$ cat src/rtl/uart_pkg.sv
// Shared UART definitions: default bit period, bus status layout, receiver FSM encoding.
package uart_pkg;

  // 6 MHz bus clock / 625 = 9600 baud; shared with uart_tx
  localparam int PRESCALER_DEFAULT = 625;

  // Bus read word layout
  localparam int DATA_LSB  = 0;
  localparam int DATA_MSB  = 7;
  localparam int VALID_BIT = 8;
  localparam int FERR_BIT  = 9;
  localparam int OVR_BIT   = 10;

  typedef enum logic [2:0] {
    IDLE  = 3'd0,
    START = 3'd1,
    DATA  = 3'd2,
    STOP  = 3'd3,
    BREAK = 3'd4
  } rxState_t;

endpackage

$ cat src/rtl/uart_sync.sv
// Two-flop synchroniser for an asynchronous pin; reset value selects the pin's idle level.
module uart_sync #(
  parameter logic RESET_VAL = 1'b1
) (
  input  logic BusClk,
  input  logic BusRst,
  input  logic AsyncIn,
  output logic SyncOut
);

  logic meta_p0;
  logic sync_p1;

  // Two back-to-back flops; the first may go metastable, the second gives a settled level
  always_ff @(posedge BusClk) begin
    if (BusRst) begin
      meta_p0 <= RESET_VAL;
      sync_p1 <= RESET_VAL;
    end else begin
      meta_p0 <= AsyncIn;
      sync_p1 <= meta_p0;
    end
  end

  assign SyncOut = sync_p1;

endmodule

$ cat src/rtl/uart_rx.sv
// UART receiver: deserialises 8N1 frames into a one-byte holding register with status flags.
module uart_rx
  import uart_pkg::*;
#(
  parameter int PRESCALER = PRESCALER_DEFAULT,
  parameter int HALF      = PRESCALER / 2
) (
  input  logic        BusClk,
  input  logic        BusRst,
  input  logic        BusRd,
  output logic [31:0] BusData,
  input  logic        PhyIn
);

  localparam logic [11:0] HALF_LAST = 12'(HALF - 1);
  localparam logic [11:0] BIT_LAST  = 12'(PRESCALER - 1);

  logic       rx;
  rxState_t   state, stateNext;
  logic [11:0] pCnt, pCntNext;
  logic [2:0] bitCnt, bitCntNext;
  logic [7:0] shiftReg;
  logic       shiftEn;
  logic       byteDone;
  logic       ferrEvent;
  logic [7:0] dataReg;
  logic       valid;
  logic       ferr;
  logic       ovr;

  uart_sync #(.RESET_VAL(1'b1)) uSync (
    .BusClk  (BusClk),
    .BusRst  (BusRst),
    .AsyncIn (PhyIn),
    .SyncOut (rx)
  );

  // FSM state and bit-timing counters
  always_ff @(posedge BusClk) begin
    if (BusRst) begin
      state  <= IDLE;
      pCnt   <= '0;
      bitCnt <= '0;
    end else begin
      state  <= stateNext;
      pCnt   <= pCntNext;
      bitCnt <= bitCntNext;
    end
  end

  // Next state, counter updates and sample-point strobes; samples land at mid-bit
  always_comb begin
    stateNext  = state;
    pCntNext   = pCnt;
    bitCntNext = bitCnt;
    shiftEn    = 1'b0;
    byteDone   = 1'b0;
    ferrEvent  = 1'b0;
    case (state)
      IDLE: begin
        pCntNext = '0;
        if (!rx) stateNext = START;
      end
      START: begin
        if (pCnt == HALF_LAST) begin
          pCntNext   = '0;
          bitCntNext = '0;
          // A start bit that is high again at mid-bit was a glitch
          stateNext  = rx ? IDLE : DATA;
        end else begin
          pCntNext = pCnt + 12'd1;
        end
      end
      DATA: begin
        if (pCnt == BIT_LAST) begin
          pCntNext   = '0;
          shiftEn    = 1'b1;
          bitCntNext = bitCnt + 3'd1;
          if (bitCnt == 3'd7) stateNext = STOP;
        end else begin
          pCntNext = pCnt + 12'd1;
        end
      end
      STOP: begin
        if (pCnt == BIT_LAST) begin
          pCntNext = '0;
          if (rx) begin
            byteDone  = 1'b1;
            stateNext = IDLE;
          end else begin
            ferrEvent = 1'b1;
            stateNext = BREAK;
          end
        end else begin
          pCntNext = pCnt + 12'd1;
        end
      end
      BREAK: begin
        // Hold here while the line stays low so a break reports one error only
        pCntNext = '0;
        if (rx) stateNext = IDLE;
      end
      default: stateNext = IDLE;
    endcase
  end

  // LSB-first shift: each sample enters at bit 7 and moves right
  always_ff @(posedge BusClk) begin
    if (shiftEn) shiftReg <= {rx, shiftReg[7:1]};
  end

  // Holding register and status flags; a new event takes priority over a read
  always_ff @(posedge BusClk) begin
    if (BusRst) begin
      dataReg <= '0;
      valid   <= 1'b0;
      ferr    <= 1'b0;
      ovr     <= 1'b0;
    end else begin
      if (byteDone) begin
        dataReg <= shiftReg;
        valid   <= 1'b1;
        ovr     <= BusRd ? 1'b0 : (ovr | valid);
      end else if (BusRd) begin
        valid <= 1'b0;
        ovr   <= 1'b0;
      end
      if (ferrEvent) ferr <= 1'b1;
      else if (BusRd) ferr <= 1'b0;
    end
  end

  // Read word built only from flops, so no input reaches BusData combinationally
  always_comb begin
    BusData                    = '0;
    BusData[DATA_MSB:DATA_LSB] = dataReg;
    BusData[VALID_BIT]         = valid;
    BusData[FERR_BIT]          = ferr;
    BusData[OVR_BIT]           = ovr;
  end

endmodule

$ cat config.mk
export PLATFORM = asap7
export DESIGN_NAME = uart_rx
export DESIGN_NICKNAME = d
export VERILOG_FILES = /design/src/rtl/uart_pkg.sv /design/src/rtl/uart_sync.sv /design/src/rtl/uart_rx.sv
export SDC_FILE = /design/constraint.sdc
export NUM_CORES = 1
export LEC_CHECK = 0
export ABC_AREA = 1
export ABC_CLOCK_PERIOD_IN_PS = 520
export BUFFER_PORTS_ARGS = -buffer_cell BUFx3_ASAP7_75t_R
export CAP_MARGIN = 20
export CORE_MARGIN = 1
export CORE_UTILIZATION = 40
export CORNER = BC
export DETAILED_ROUTE_END_ITERATION = 8
export GPL_TIMING_DRIVEN = 0
export PLACE_DENSITY = 0.69
export SETUP_SLACK_MARGIN = 20.0
export SYNTH_ARGS = -nofsm -noshare
export SYNTH_HDL_FRONTEND = slang
export SYNTH_SLANG_ARGS = --single-unit
$ cat constraint.sdc
# times in ps, capacitances in fF
create_clock -name BusClk -period 520 [get_ports BusClk]
set_input_delay 52 -clock BusClk [delete_from_list [all_inputs] [get_ports BusClk]]
set_output_delay 52 -clock BusClk [all_outputs]
set_load 0.5 [all_outputs]
==> impl_results.md, run 1 <==
- CORE AREA: 81.8 µm²
- Synth unique cells: 29
- CP cell instances: NAND2x2, NOR2x2, NAND2x2, NOR2x2, NAND2x2, BUFx12f, OAI21x1, AOI21x1
- Finished Core Util: 47.9%
- Hold-fix buffers at CTS: 0
- Setup crit end kind: register
- Worst reg-to-reg path cell count: 8
- Post-route ant nets: 0
- Worst vdd ir: 2.11 mV
- WL M2: 198 µm
- Share of layout cells above drive strength 1: 30.1%
- FF-to-FF Start: pCnt[7]
- Post-route setup slack: 316 ps
- Final GP Congestion: 0.489
- Worst slack, placed: 318 ps
- DIE HEIGHT: 11.3 µm
- Period minus WS final: 204 ps
- Post-CTS setup buffers: 0
- Hold WS: 20.8 ps
- Hold path depth: 2
- Hold EP: uSync.meta_p0
- Reg2Reg Setup Slack: 316 ps
- Largest net degree at the start of global routing: 15
- PortBufs: 13
- Yosys Warn Count: 1
- M3 WL: 205 µm
- Most frequent cells in the layout: INVx1, DFFHQNx1, NOR2x1
- Yosys reg bits: 39
- Wirelength per Cell: 1.20 µm
- Global Route Usage Sum: 4.88%
- Slew of the pin with the lowest slew margin: 54.6 ps
- Antenna Cells: 0
- R2R Path End: dataReg[6]
- Outcome: finished, final reports clean
- Die area: 127 µm²
- Clock Latency Late Sink: 42 ps
- PwrDens: 6220 nW/µm²
- Slowest cell delay on critical path: 59 ps
- Setup TNS: 0 ps
- DPL Wire Length: 375 µm
- DIE WIDTH: 11.3 µm
- Vias/cell: 5.26
- Worst EP required: 552 ps
- Max Cap Viol: 0
- Total Power: 0.244 mW
- WS Path Type: register to register
- First-pass GRT wire length: 802 µm
- Max FO, Critical Path: 10
- Synth Cell Area: 34.3 µm²
- Final hold vios: 0
- DRC viols: 0
- Seq/Total Area, Yosys: 33.2%
- Hold Startpoint: PhyIn
- Rel. slew slack: 82.9%
- Leakage: 24.9 nW
- CP top delay family: simple AND/OR/NAND/NOR gates
- Remaining global-route overflow: 0
- Most used cell, CP: NAND2x2
- Syn_area_per_cell: 0.125 µm²
- Initial Util: 41.9%
- Rows: 33
- Final setup skew: 4.36 ps
- Worst-case clock buffer depth: 2
- Worst-path clk slew: 31 ps
- I/O Pins: 36
- CP Data Arrival Time: 235 ps
- Total Nets Final: 319
- WP buf/inv: 1
- Layout area overhead: 14.4%
- Total CTS buffers: 5
- Post-synthesis cell count: 275
- Vias in the first global route: 1,933
- Post-CTS sizing: 0
- Routed via count: 2,011
- Max-slew violations: 0
- Fmax: 4910 MHz
- Post-Route WL: 460 µm
- Pre-antenna DRT Iters: 4
- Setup Viol. Count Final: 0
- Kind of start point of the critical path: register
- Worst Hold Class: input port to register
- Root cell of the clock tree: BUFx2
- Clock sinks: 39
- RSZ-0062 raised after global routing: no
- H-tree levels: 2
- M4 WL: 34 µm
- Worst path slowest cell: DFFHQNx1
- CTS tree: built
- Crit path depth: 8
- Initial DRC count: 36
- Final period utilization: 39.1%
## power by group
group,leakage [nW],total (mW),internal [mW],switching (mW)
Clock,0.837,0.0870,0.0423,0.0447
Sequential,6.04,0.117,0.115,0.00190
Combinational,18.0,0.0404,0.0154,0.0249
## state kept, by name (all words and copies together), names as in the netlist
signal and count:
shiftReg 8, ferr 1, bitCnt 3, uSync.SyncOut 1, uSync.meta_p0 1, valid 1, state 3, pCnt 12
ovr 1, dataReg 8
## through the flow
step	cell area [µm²]	std cells
6_report	39.2	382
5_1_grt	39.2	382
4_1_cts	39.2	382
3_5_place_dp	38.2	374
3_3_place_gp	38.2	374
2_1_floorplan	35.1	295
## kinds of logic after synthesis
family | share of synthesized area, %
xor+xnor | 4.21
flops | 33.2
simple gates | 29.5
buf+inv | 14.9
compound gates | 18.1
other cells | 0.128
## worst max path at each step
stage / from / to / slack (ps)
5_1_grt: pCnt[7] / dataReg[6] / 305
2_1_floorplan: pCnt[7] / dataReg[6] / 331
6_report: pCnt[7] / dataReg[6] / 316
3_3_place_gp: pCnt[6] / dataReg[6] / 319
4_1_cts: pCnt[7] / dataReg[6] / 317
3_5_place_dp: pCnt[7] / dataReg[6] / 318
## Yosys cell counts
library cell | number | share of area [%]
DFFHQNx1 | 39 | 33
INVx1 | 39 | 5.0
NOR2x1 | 31 | 7.9
BUFx2 | 25 | 5.3
AOI21x1 | 20 | 6.8
OAI21x1 | 19 | 6.5
NAND2x1 | 18 | 4.6
AO21x1 | 12 | 3.1
AND2x2 | 7 | 1.8
NAND2x2 | 7 | 3.0
NAND3x1 | 7 | 3.3
NOR2x2 | 7 | 3.0
XOR2x2 | 7 | 3.3
AND3x1 | 6 | 1.5
NOR3x1 | 6 | 2.8
BUFx6f | 4 | 1.7
INVx3 | 4 | 0.85
OA21x2 | 3 | 0.89
INVx2 | 2 | 0.34
OR2x2 | 2 | 0.51
XNOR2x2 | 2 | 0.94
AO32x1 | 1 | 0.34
AOI211x1 | 1 | 0.51
BUFx10 | 1 | 0.60
BUFx12f | 1 | 0.77
BUFx4f | 1 | 0.34
NAND3x2 | 1 | 0.85
OR3x1 | 1 | 0.26
TIELOx1 | 1 | 0.13
## layer usage
| layer | track usage, % | up-vias | part of all wire [%] |
|---|---|---|---|
| M4 | 2.00 | 26 | 7.4 |
| M5 | 2.14 | 0 | 5.0 |
| M6 | 0 | 0 | 0 |
| M2 | 10.8 | 1042 | 43 |
| M1 | - | 884 | - |
| M3 | 8.97 | 59 | 45 |
| M7 | 0 | - | 0 |
## cell type report
| type | instances | area, µm² |
|---|---|---|
| buffer | 32 | 2.99 |
| clock buffer | 6 | 0.802 |
| clock inverter | 2 | 0.204 |
| fill | 441 | 42.6 |
| inverter | 45 | 2.11 |
| multi-input combinational | 158 | 17.7 |
| sequential | 39 | 11.4 |
| tap | 66 | 1.92 |
| tie | 21 | 0.919 |
| timing repair buffer | 13 | 1.14 |
## worst register-to-register path: stages, from the launching register on
cell and delay (ps):
DFFHQNx1 59, NAND2x2 21, NOR2x2 13, NAND2x2 16, NOR2x2 17, NAND2x2 27, BUFx12f 22, OAI21x1 11
AOI21x1 10
Power figures use the tool's default switching activity.
==> inputs of run 2 (changes only) <==
--- a/config.mk
+++ b/config.mk
@@ -6,7 +6,7 @@
 export NUM_CORES = 1
 export LEC_CHECK = 0
 export ABC_AREA = 1
-export ABC_CLOCK_PERIOD_IN_PS = 520
+export ABC_CLOCK_PERIOD_IN_PS = 178
 export BUFFER_PORTS_ARGS = -buffer_cell BUFx3_ASAP7_75t_R
 export CAP_MARGIN = 20
 export CORE_MARGIN = 1
@@ -14,7 +14,7 @@
 export CORNER = BC
 export DETAILED_ROUTE_END_ITERATION = 8
 export GPL_TIMING_DRIVEN = 0
-export PLACE_DENSITY = 0.69
+export PLACE_DENSITY = 0.71
 export SETUP_SLACK_MARGIN = 20.0
 export SYNTH_ARGS = -nofsm -noshare
 export SYNTH_HDL_FRONTEND = slang
==> constraint.sdc (replaced) <==
# times in ps, capacitances in fF
create_clock -name BusClk -period 178 [get_ports BusClk]
set_input_delay 17.8 -clock BusClk [delete_from_list [all_inputs] [get_ports BusClk]]
set_output_delay 17.8 -clock BusClk [all_outputs]
set_load 0.5 [all_outputs]
==> impl_results.md, run 2 (synthesized netlist as in run 1, its figures left out) <==
- Outcome: finished, final reports clean (unchanged)
- Max reg flops: 12 (unchanged)
- WS Path Type: register to register (unchanged)
- PortBufs: 13 (unchanged)
- Slew of the pin with the lowest slew margin: 35.3 ps (was 54.6 ps)
- RSZ-0062 raised after global routing: yes (was no)
- Post-route ant nets: 0 (unchanged)
- Fill count: 428 (was 441)
- Global Route Usage Sum: 5.52% (was 4.88%)
- Initial Util: 41.9% (unchanged)
- Layout area overhead: 35.0% (was 14.4%)
- Die area: 127 µm² (unchanged)
- Initial DRC count: 21 (was 36)
- Max Cap Viol: 0 (unchanged)
- Remaining global-route overflow: 0 (unchanged)
- Worst-case clock buffer depth: 2 (unchanged)
- Clock sinks: 39 (unchanged)
- Commonest non-fill, non-tap cell in the layout: BUFx3
- PwrDens: 15,200 nW/µm² (was 6220 nW/µm²)
- Rel. slew slack: 89.0% (was 82.9%)
- Final setup skew: 4.10 ps (was 4.36 ps)
- Worst Hold Class: input port to register (unchanged)
- Antenna Cells: 0 (unchanged)
- CTS tree: built (unchanged)
- Cell Count, Final, Fillers Out: 439 (was 382)
- Finished Core Util: 56.5% (was 47.9%)
- Final GP Congestion: 0.520 (was 0.489)
- Worst-path clk slew: 29 ps (was 31 ps)
- Dpl cells: 374 (unchanged)
- Leakage: 35.8 nW (was 24.9 nW)
- DIE HEIGHT: 11.3 µm (unchanged)
- Vias/cell: 5.24 (was 5.26)
- Total Nets Final: 376 (was 319)
- H-tree levels: 2 (unchanged)
- First-pass GRT wire length: 908 µm (was 802 µm)
- Setup Viol. Count Final: 0 (unchanged)
- DIE WIDTH: 11.3 µm (unchanged)
- I/O Pins: 36 (unchanged)
- Vias in the first global route: 2,152 (was 1,933)
- DRC viols: 0 (unchanged)
- Largest regs: pCnt: 12 flops, dataReg: 8 flops, shiftReg: 8 flops (unchanged)
- Max FO, Critical Path: 5 (was 10)
- Routed via count: 2,300 (was 2,011)
- Period minus WS final: 178 ps (was 204 ps)
- Post-route setup slack: 0.0730 ps (was 316 ps)
- Most frequent cells in the layout: BUFx3, BUFx2, INVx1, DFFHQNx1, NOR2x1 (was INVx1, DFFHQNx1, NOR2x1)
- Post-Route WL: 563 µm (was 460 µm)
- Root cell of the clock tree: BUFx2 (unchanged)
- Final hold vios: 0 (unchanged)
- Max-slew violations: 0 (unchanged)
- Pre-antenna DRT Iters: 2 (was 4)
- Rows: 33 (unchanged)
- Worst EP required: 210 ps (was 552 ps)
- Worst slack, placed: -22.7 ps (was 318 ps)
- Largest net degree at the start of global routing: 14 (was 15)
- CP Data Arrival Time: 210 ps (was 235 ps)
- Total CTS buffers: 5 (unchanged)
- Share of layout cells above drive strength 1: 48.8% (was 30.1%)
- Kind of start point of the critical path: register (unchanged)
- Hold WS: 2.57 ps (was 20.8 ps)
- Fmax: 5620 MHz (was 4910 MHz)
- Wirelength per Cell: 1.28 µm (was 1.20 µm)
- Biggest register: pCnt (unchanged)
- Clock Latency Late Sink: 40 ps (was 42 ps)
- DPL Wire Length: 375 µm (unchanged)
- Register area: 11.5 µm² (was 11.4 µm²)
- CORE AREA: 81.8 µm² (unchanged)
- Worst vdd ir: 4.32 mV (was 2.11 mV)
- Setup crit end kind: register (unchanged)
- Final period utilization: 100% (was 39.1%)
- Area occupied by multi-input gates: 19.0 µm² (was 17.7 µm²)
[run 2: stage by stage]
step | TNS (ps) | cell area (µm²) | total power, mW
floorplan | -64.4 | 35.8 | 0.470
detailed placement | -286 | 38.8 | 0.480
global placement | -254 | 38.8 | 0.479
global route | -89.8 | 46.2 | 0.722
CTS | -0.126 | 44.2 | 0.697
finish | 0 | 46.2 | 0.703
[run 2: worst max-delay path, cell delays in order (launching register included)]
cell and delay [ps]:
DFFHQNx1 41, BUFx6f 17, NAND2x2 11, NOR2x2 13, NAND2x2 12, NOR2x2 14, NOR2x1 11, OAI21x1 16
BUFx6f 21, NOR2x1 8
[run 2: path summary, 6_finish.rpt]
kind / from / endpoint / slack (ps) / depth (start not counted)
setup / recovery: pCnt[0] / pCnt[4] / 0.07 / 9
hold / removal: PhyIn / uSync.meta_p0 / 3 / 3
setup reg to reg: pCnt[0] / pCnt[4] / 0.07 / 9
hold reg to reg: uSync.meta_p0 / uSync.SyncOut / 29 / 1
[run 2: report_power, final]
part / switching [mW] / internal (mW)
clock: 0.123 / 0.0845
sequential: 0.00592 / 0.336
combinational: 0.0855 / 0.0681
[run 2: metal layers]
layer  vias to the layer above  share of wire, %  wire length (µm)  global-route usage, %
M4                          21               6.0                34                   1.87
M2                        1214                40               223                   11.4
M6                           0                 0                 0                      0
M3                          69                51               286                   11.7
M1                         996                 -                 -                      -
M7                           -                 0                 0                      0
M5                           0               3.2                18                   1.78
[run 2: cell type report]
cell class / count / area share, %
flip-flops and latches: 39 / 24.8
plain buffers: 32 / 6.78
well taps: 66 / 4.16
clock buffers: 6 / 1.29
multi-input cells: 158 / 41.0
tie cells: 21 / 1.99
inverters: 45 / 4.82
repair buffers: 70 / 14.8
clock inverters: 2 / 0.378
[run 2: repair_timing]
item,CTS,global route
hold endpoints to repair,10,0
gates resized for setup,26,5
pin swaps,36,15
hold buffers,4,0
cloned,2,0
setup endpoints to repair,36,36
setup buffers,32,19
==> inputs of run 3 (changes only) <==
--- a/config.mk
+++ b/config.mk
@@ -10,11 +10,11 @@
 export BUFFER_PORTS_ARGS = -buffer_cell BUFx3_ASAP7_75t_R
 export CAP_MARGIN = 20
 export CORE_MARGIN = 1
-export CORE_UTILIZATION = 40
+export CORE_UTILIZATION = 50
 export CORNER = BC
 export DETAILED_ROUTE_END_ITERATION = 8
 export GPL_TIMING_DRIVEN = 0
-export PLACE_DENSITY = 0.71
+export PLACE_DENSITY = 0.83
 export SETUP_SLACK_MARGIN = 20.0
 export SYNTH_ARGS = -nofsm -noshare
 export SYNTH_HDL_FRONTEND = slang
==> impl_results.md, run 3 (synthesized netlist as in run 1, its figures left out) <==
- Outcome: finished with violations (was finished, final reports clean)
- Failing checks: setup timing
- DRC viols: 0 (unchanged)
- Vias/cell: 5.46 (was 5.24)
- Commonest non-fill, non-tap cell in the layout: BUFx3 (unchanged)
- Fmax: 5610 MHz (was 5620 MHz)
- R2R Path End: shiftReg[2] (was pCnt[4])
- Most used cell, CP: BUFx6f
- Post-Route WL: 571 µm (was 563 µm)
- Post-route setup slack: -0.337 ps (was 0.0730 ps)
- Die area: 106 µm² (was 127 µm²)
- Period minus WS final: 178 ps (about the same)
- Dpl cells: 368 (was 374)
- Worst Hold Class: input port to register (unchanged)
- M4 WL: 26 µm (was 34 µm)
- Hold Startpoint: BusRd (was PhyIn)
- CP top delay family: buffers and inverters (was simple AND/OR/NAND/NOR gates)
- Total CTS buffers: 5 (unchanged)
- Clock Latency Late Sink: 42 ps (was 40 ps)
- Vias in the first global route: 2,269 (was 2,152)
- CP Data Arrival Time: 212 ps (was 210 ps)
- First-pass GRT wire length: 997 µm (was 908 µm)
- CP cell instances: INVx2, NAND2x2, NOR2x2, BUFx6f, AND3x1, BUFx6f, BUFx6f, NOR2x1, AO21x1 (was BUFx6f, NAND2x2, NOR2x2, NAND2x2, NOR2x2, NOR2x1, OAI21x1, BUFx6f, NOR2x1)
- FF-to-FF Start: pCnt[4] (was pCnt[0])
- Layout area overhead: 34.6% (was 35.0%)
- Remaining global-route overflow: 0 (unchanged)
- Hold path depth: 4 (was 3)
- Rel. slew slack: 88.3% (was 89.0%)
- Setup Viol. Count Final: 1 (was 0)
- Final GP Congestion: 0.508 (was 0.520)
- WS Path Type: register to register (unchanged)
- Initial Util: 51.5% (was 41.9%)
- DIE HEIGHT: 10.3 µm (was 11.3 µm)
- Final period utilization: 100% (about the same)
- I/O Pins: 36 (unchanged)
- Worst-path clk slew: 31 ps (was 29 ps)
- Hold EP: valid (was uSync.meta_p0)
- Post-route cell area: 46.1 µm² (was 46.2 µm²)
- CORE AREA: 66.5 µm² (was 81.8 µm²)
- Kind of start point of the critical path: register (unchanged)
- Routed via count: 2,310 (was 2,300)
- DPL Wire Length: 379 µm (was 375 µm)
- Largest net degree at the start of global routing: 14 (unchanged)
- RSZ-0062 raised after global routing: yes (unchanged)
- Max Cap Viol: 0 (unchanged)
- Worst slack, placed: -22.7 ps (about the same)
- Setup TNS: -0.337 ps (was 0 ps)
- Share of layout cells above drive strength 1: 48.5% (was 48.8%)
- Setup crit end kind: register (unchanged)
- PwrDens: 18,200 nW/µm² (was 15,200 nW/µm²)
- Max FO, Critical Path: 5 (unchanged)
- Worst-case clock buffer depth: 2 (unchanged)
- Wirelength per Cell: 1.35 µm (was 1.28 µm)
- Leakage: 34.9 nW (was 35.8 nW)
- Initial DRC count: 16 (was 21)
- DIE WIDTH: 10.3 µm (was 11.3 µm)
- Max-slew violations: 0 (unchanged)
- Slew of the pin with the lowest slew margin: 37.5 ps (was 35.3 ps)
- Root cell of the clock tree: BUFx2 (unchanged)
- Cell Count, Final, Fillers Out: 423 (was 439)
- Max reg flops: 12 (unchanged)
- Total Nets Final: 366 (was 376)
- CTS tree: built (unchanged)
- WP buf/inv: 4 (was 2)
- Post-route ant nets: 0 (unchanged)
- Rows: 30 (was 33)
- Worst EP required: 211 ps (was 210 ps)
- Pre-antenna DRT Iters: 2 (unchanged)
- Clock sinks: 39 (unchanged)
- H-tree levels: 2 (unchanged)
- Slowest cell delay on critical path: 51 ps (was 41 ps)
- Final setup skew: 4.66 ps (was 4.10 ps)
- Placement Cell Area: 38.7 µm² (was 38.8 µm²)
- M3 WL: 302 µm (was 286 µm)
- Most frequent cells in the layout: BUFx3, BUFx2, INVx1 (was BUFx3, BUFx2, INVx1, DFFHQNx1, NOR2x1)
- Worst path slowest cell: DFFHQNx1 (unchanged)
- Reg2Reg Setup Slack: -0.3 ps (was 0.07 ps)
- Largest regs: pCnt: 12 flops, dataReg: 8 flops, shiftReg: 8 flops (unchanged)
- Biggest register: pCnt (unchanged)
- PortBufs: 13 (unchanged)
- Global Route Usage Sum: 7.12% (was 5.52%)
- Worst vdd ir: 5.46 mV (was 4.32 mV)
- Antenna Cells: 0 (unchanged)
- WL M2: 219 µm (was 223 µm)
- Final hold vios: 0 (unchanged)
- Worst reg-to-reg path cell count: 9 (unchanged)
run 3: cell types whose count changed in the layout (fill, tap and decap cells not counted), sizes merged:
cell,previous run,this run
INV,47,45
BUF,108,100
run 3: metrics by stage:
step	hold WS, ps	total power, mW	util, %
floorplan	22.4	0.470	-
global placement	30.8	0.479	58.2
detailed placement	30.6	0.480	58.2
CTS	3.60	0.838	67.9
global route	2.17	0.857	69.4
finish	3.38	0.839	69.4
run 3: how the worst max path moves through the flow:
stage	start	to	slack, ps	depth (start not counted)
detailed placement	pCnt[6]	dataReg[6]	-23	9
global route	pCnt[4]	pCnt[9]	-6	9
finish	pCnt[4]	shiftReg[2]	-0.3	9
global placement	pCnt[6]	dataReg[6]	-21	9
floorplan	pCnt[9]	dataReg[6]	-10	9
CTS	pCnt[7]	pCnt[11]	3	8
run 3: worst reg2reg max path: stages (launching register included):
cell and delay [ps]:
DFFHQNx1 51, INVx2 12, NAND2x2 14, NOR2x2 14, BUFx6f 16, AND3x1 14
BUFx6f 16, BUFx6f 16, NOR2x1 8, AO21x1 12
run 3: cell type report:
cell class                 count  area [µm²]
buffer                        32        3.13
clock buffer                   8        1.47
fill                         343        20.4
inverter                      45        2.20
multi-input combinational    158        19.3
sequential                    39        11.5
tap                           60        1.75
tie                           21       0.919
timing repair buffer          60        5.86
run 3: power breakdown:
| group | internal, mW | switching, mW |
|---|---|---|
| clock network | 0.226 | 0.125 |
| logic | 0.0627 | 0.0833 |
| registers | 0.336 | 0.00701 |
run 3: timing repair:
item / in CTS / in global routing
hold buffers: 5 / 0
endpoints found under the setup margin: 36 / 36
gates cloned: 2 / 1
pin swaps: 33 / 13
resized for setup: 24 / 9
hold endpoints to repair: 10 / 0
setup buffers: 35 / 4
run 3: metal layers:
layer / track usage [%] / part of all wire, % / up-vias
M7: 0 / 0 / -
M3: 15.3 / 53 / 78
M6: 0 / 0 / 0
M2: 14.7 / 38 / 1228
M4: 2.02 / 4.6 / 29
M1: - / - / 975
M5: 2.41 / 3.9 / 0
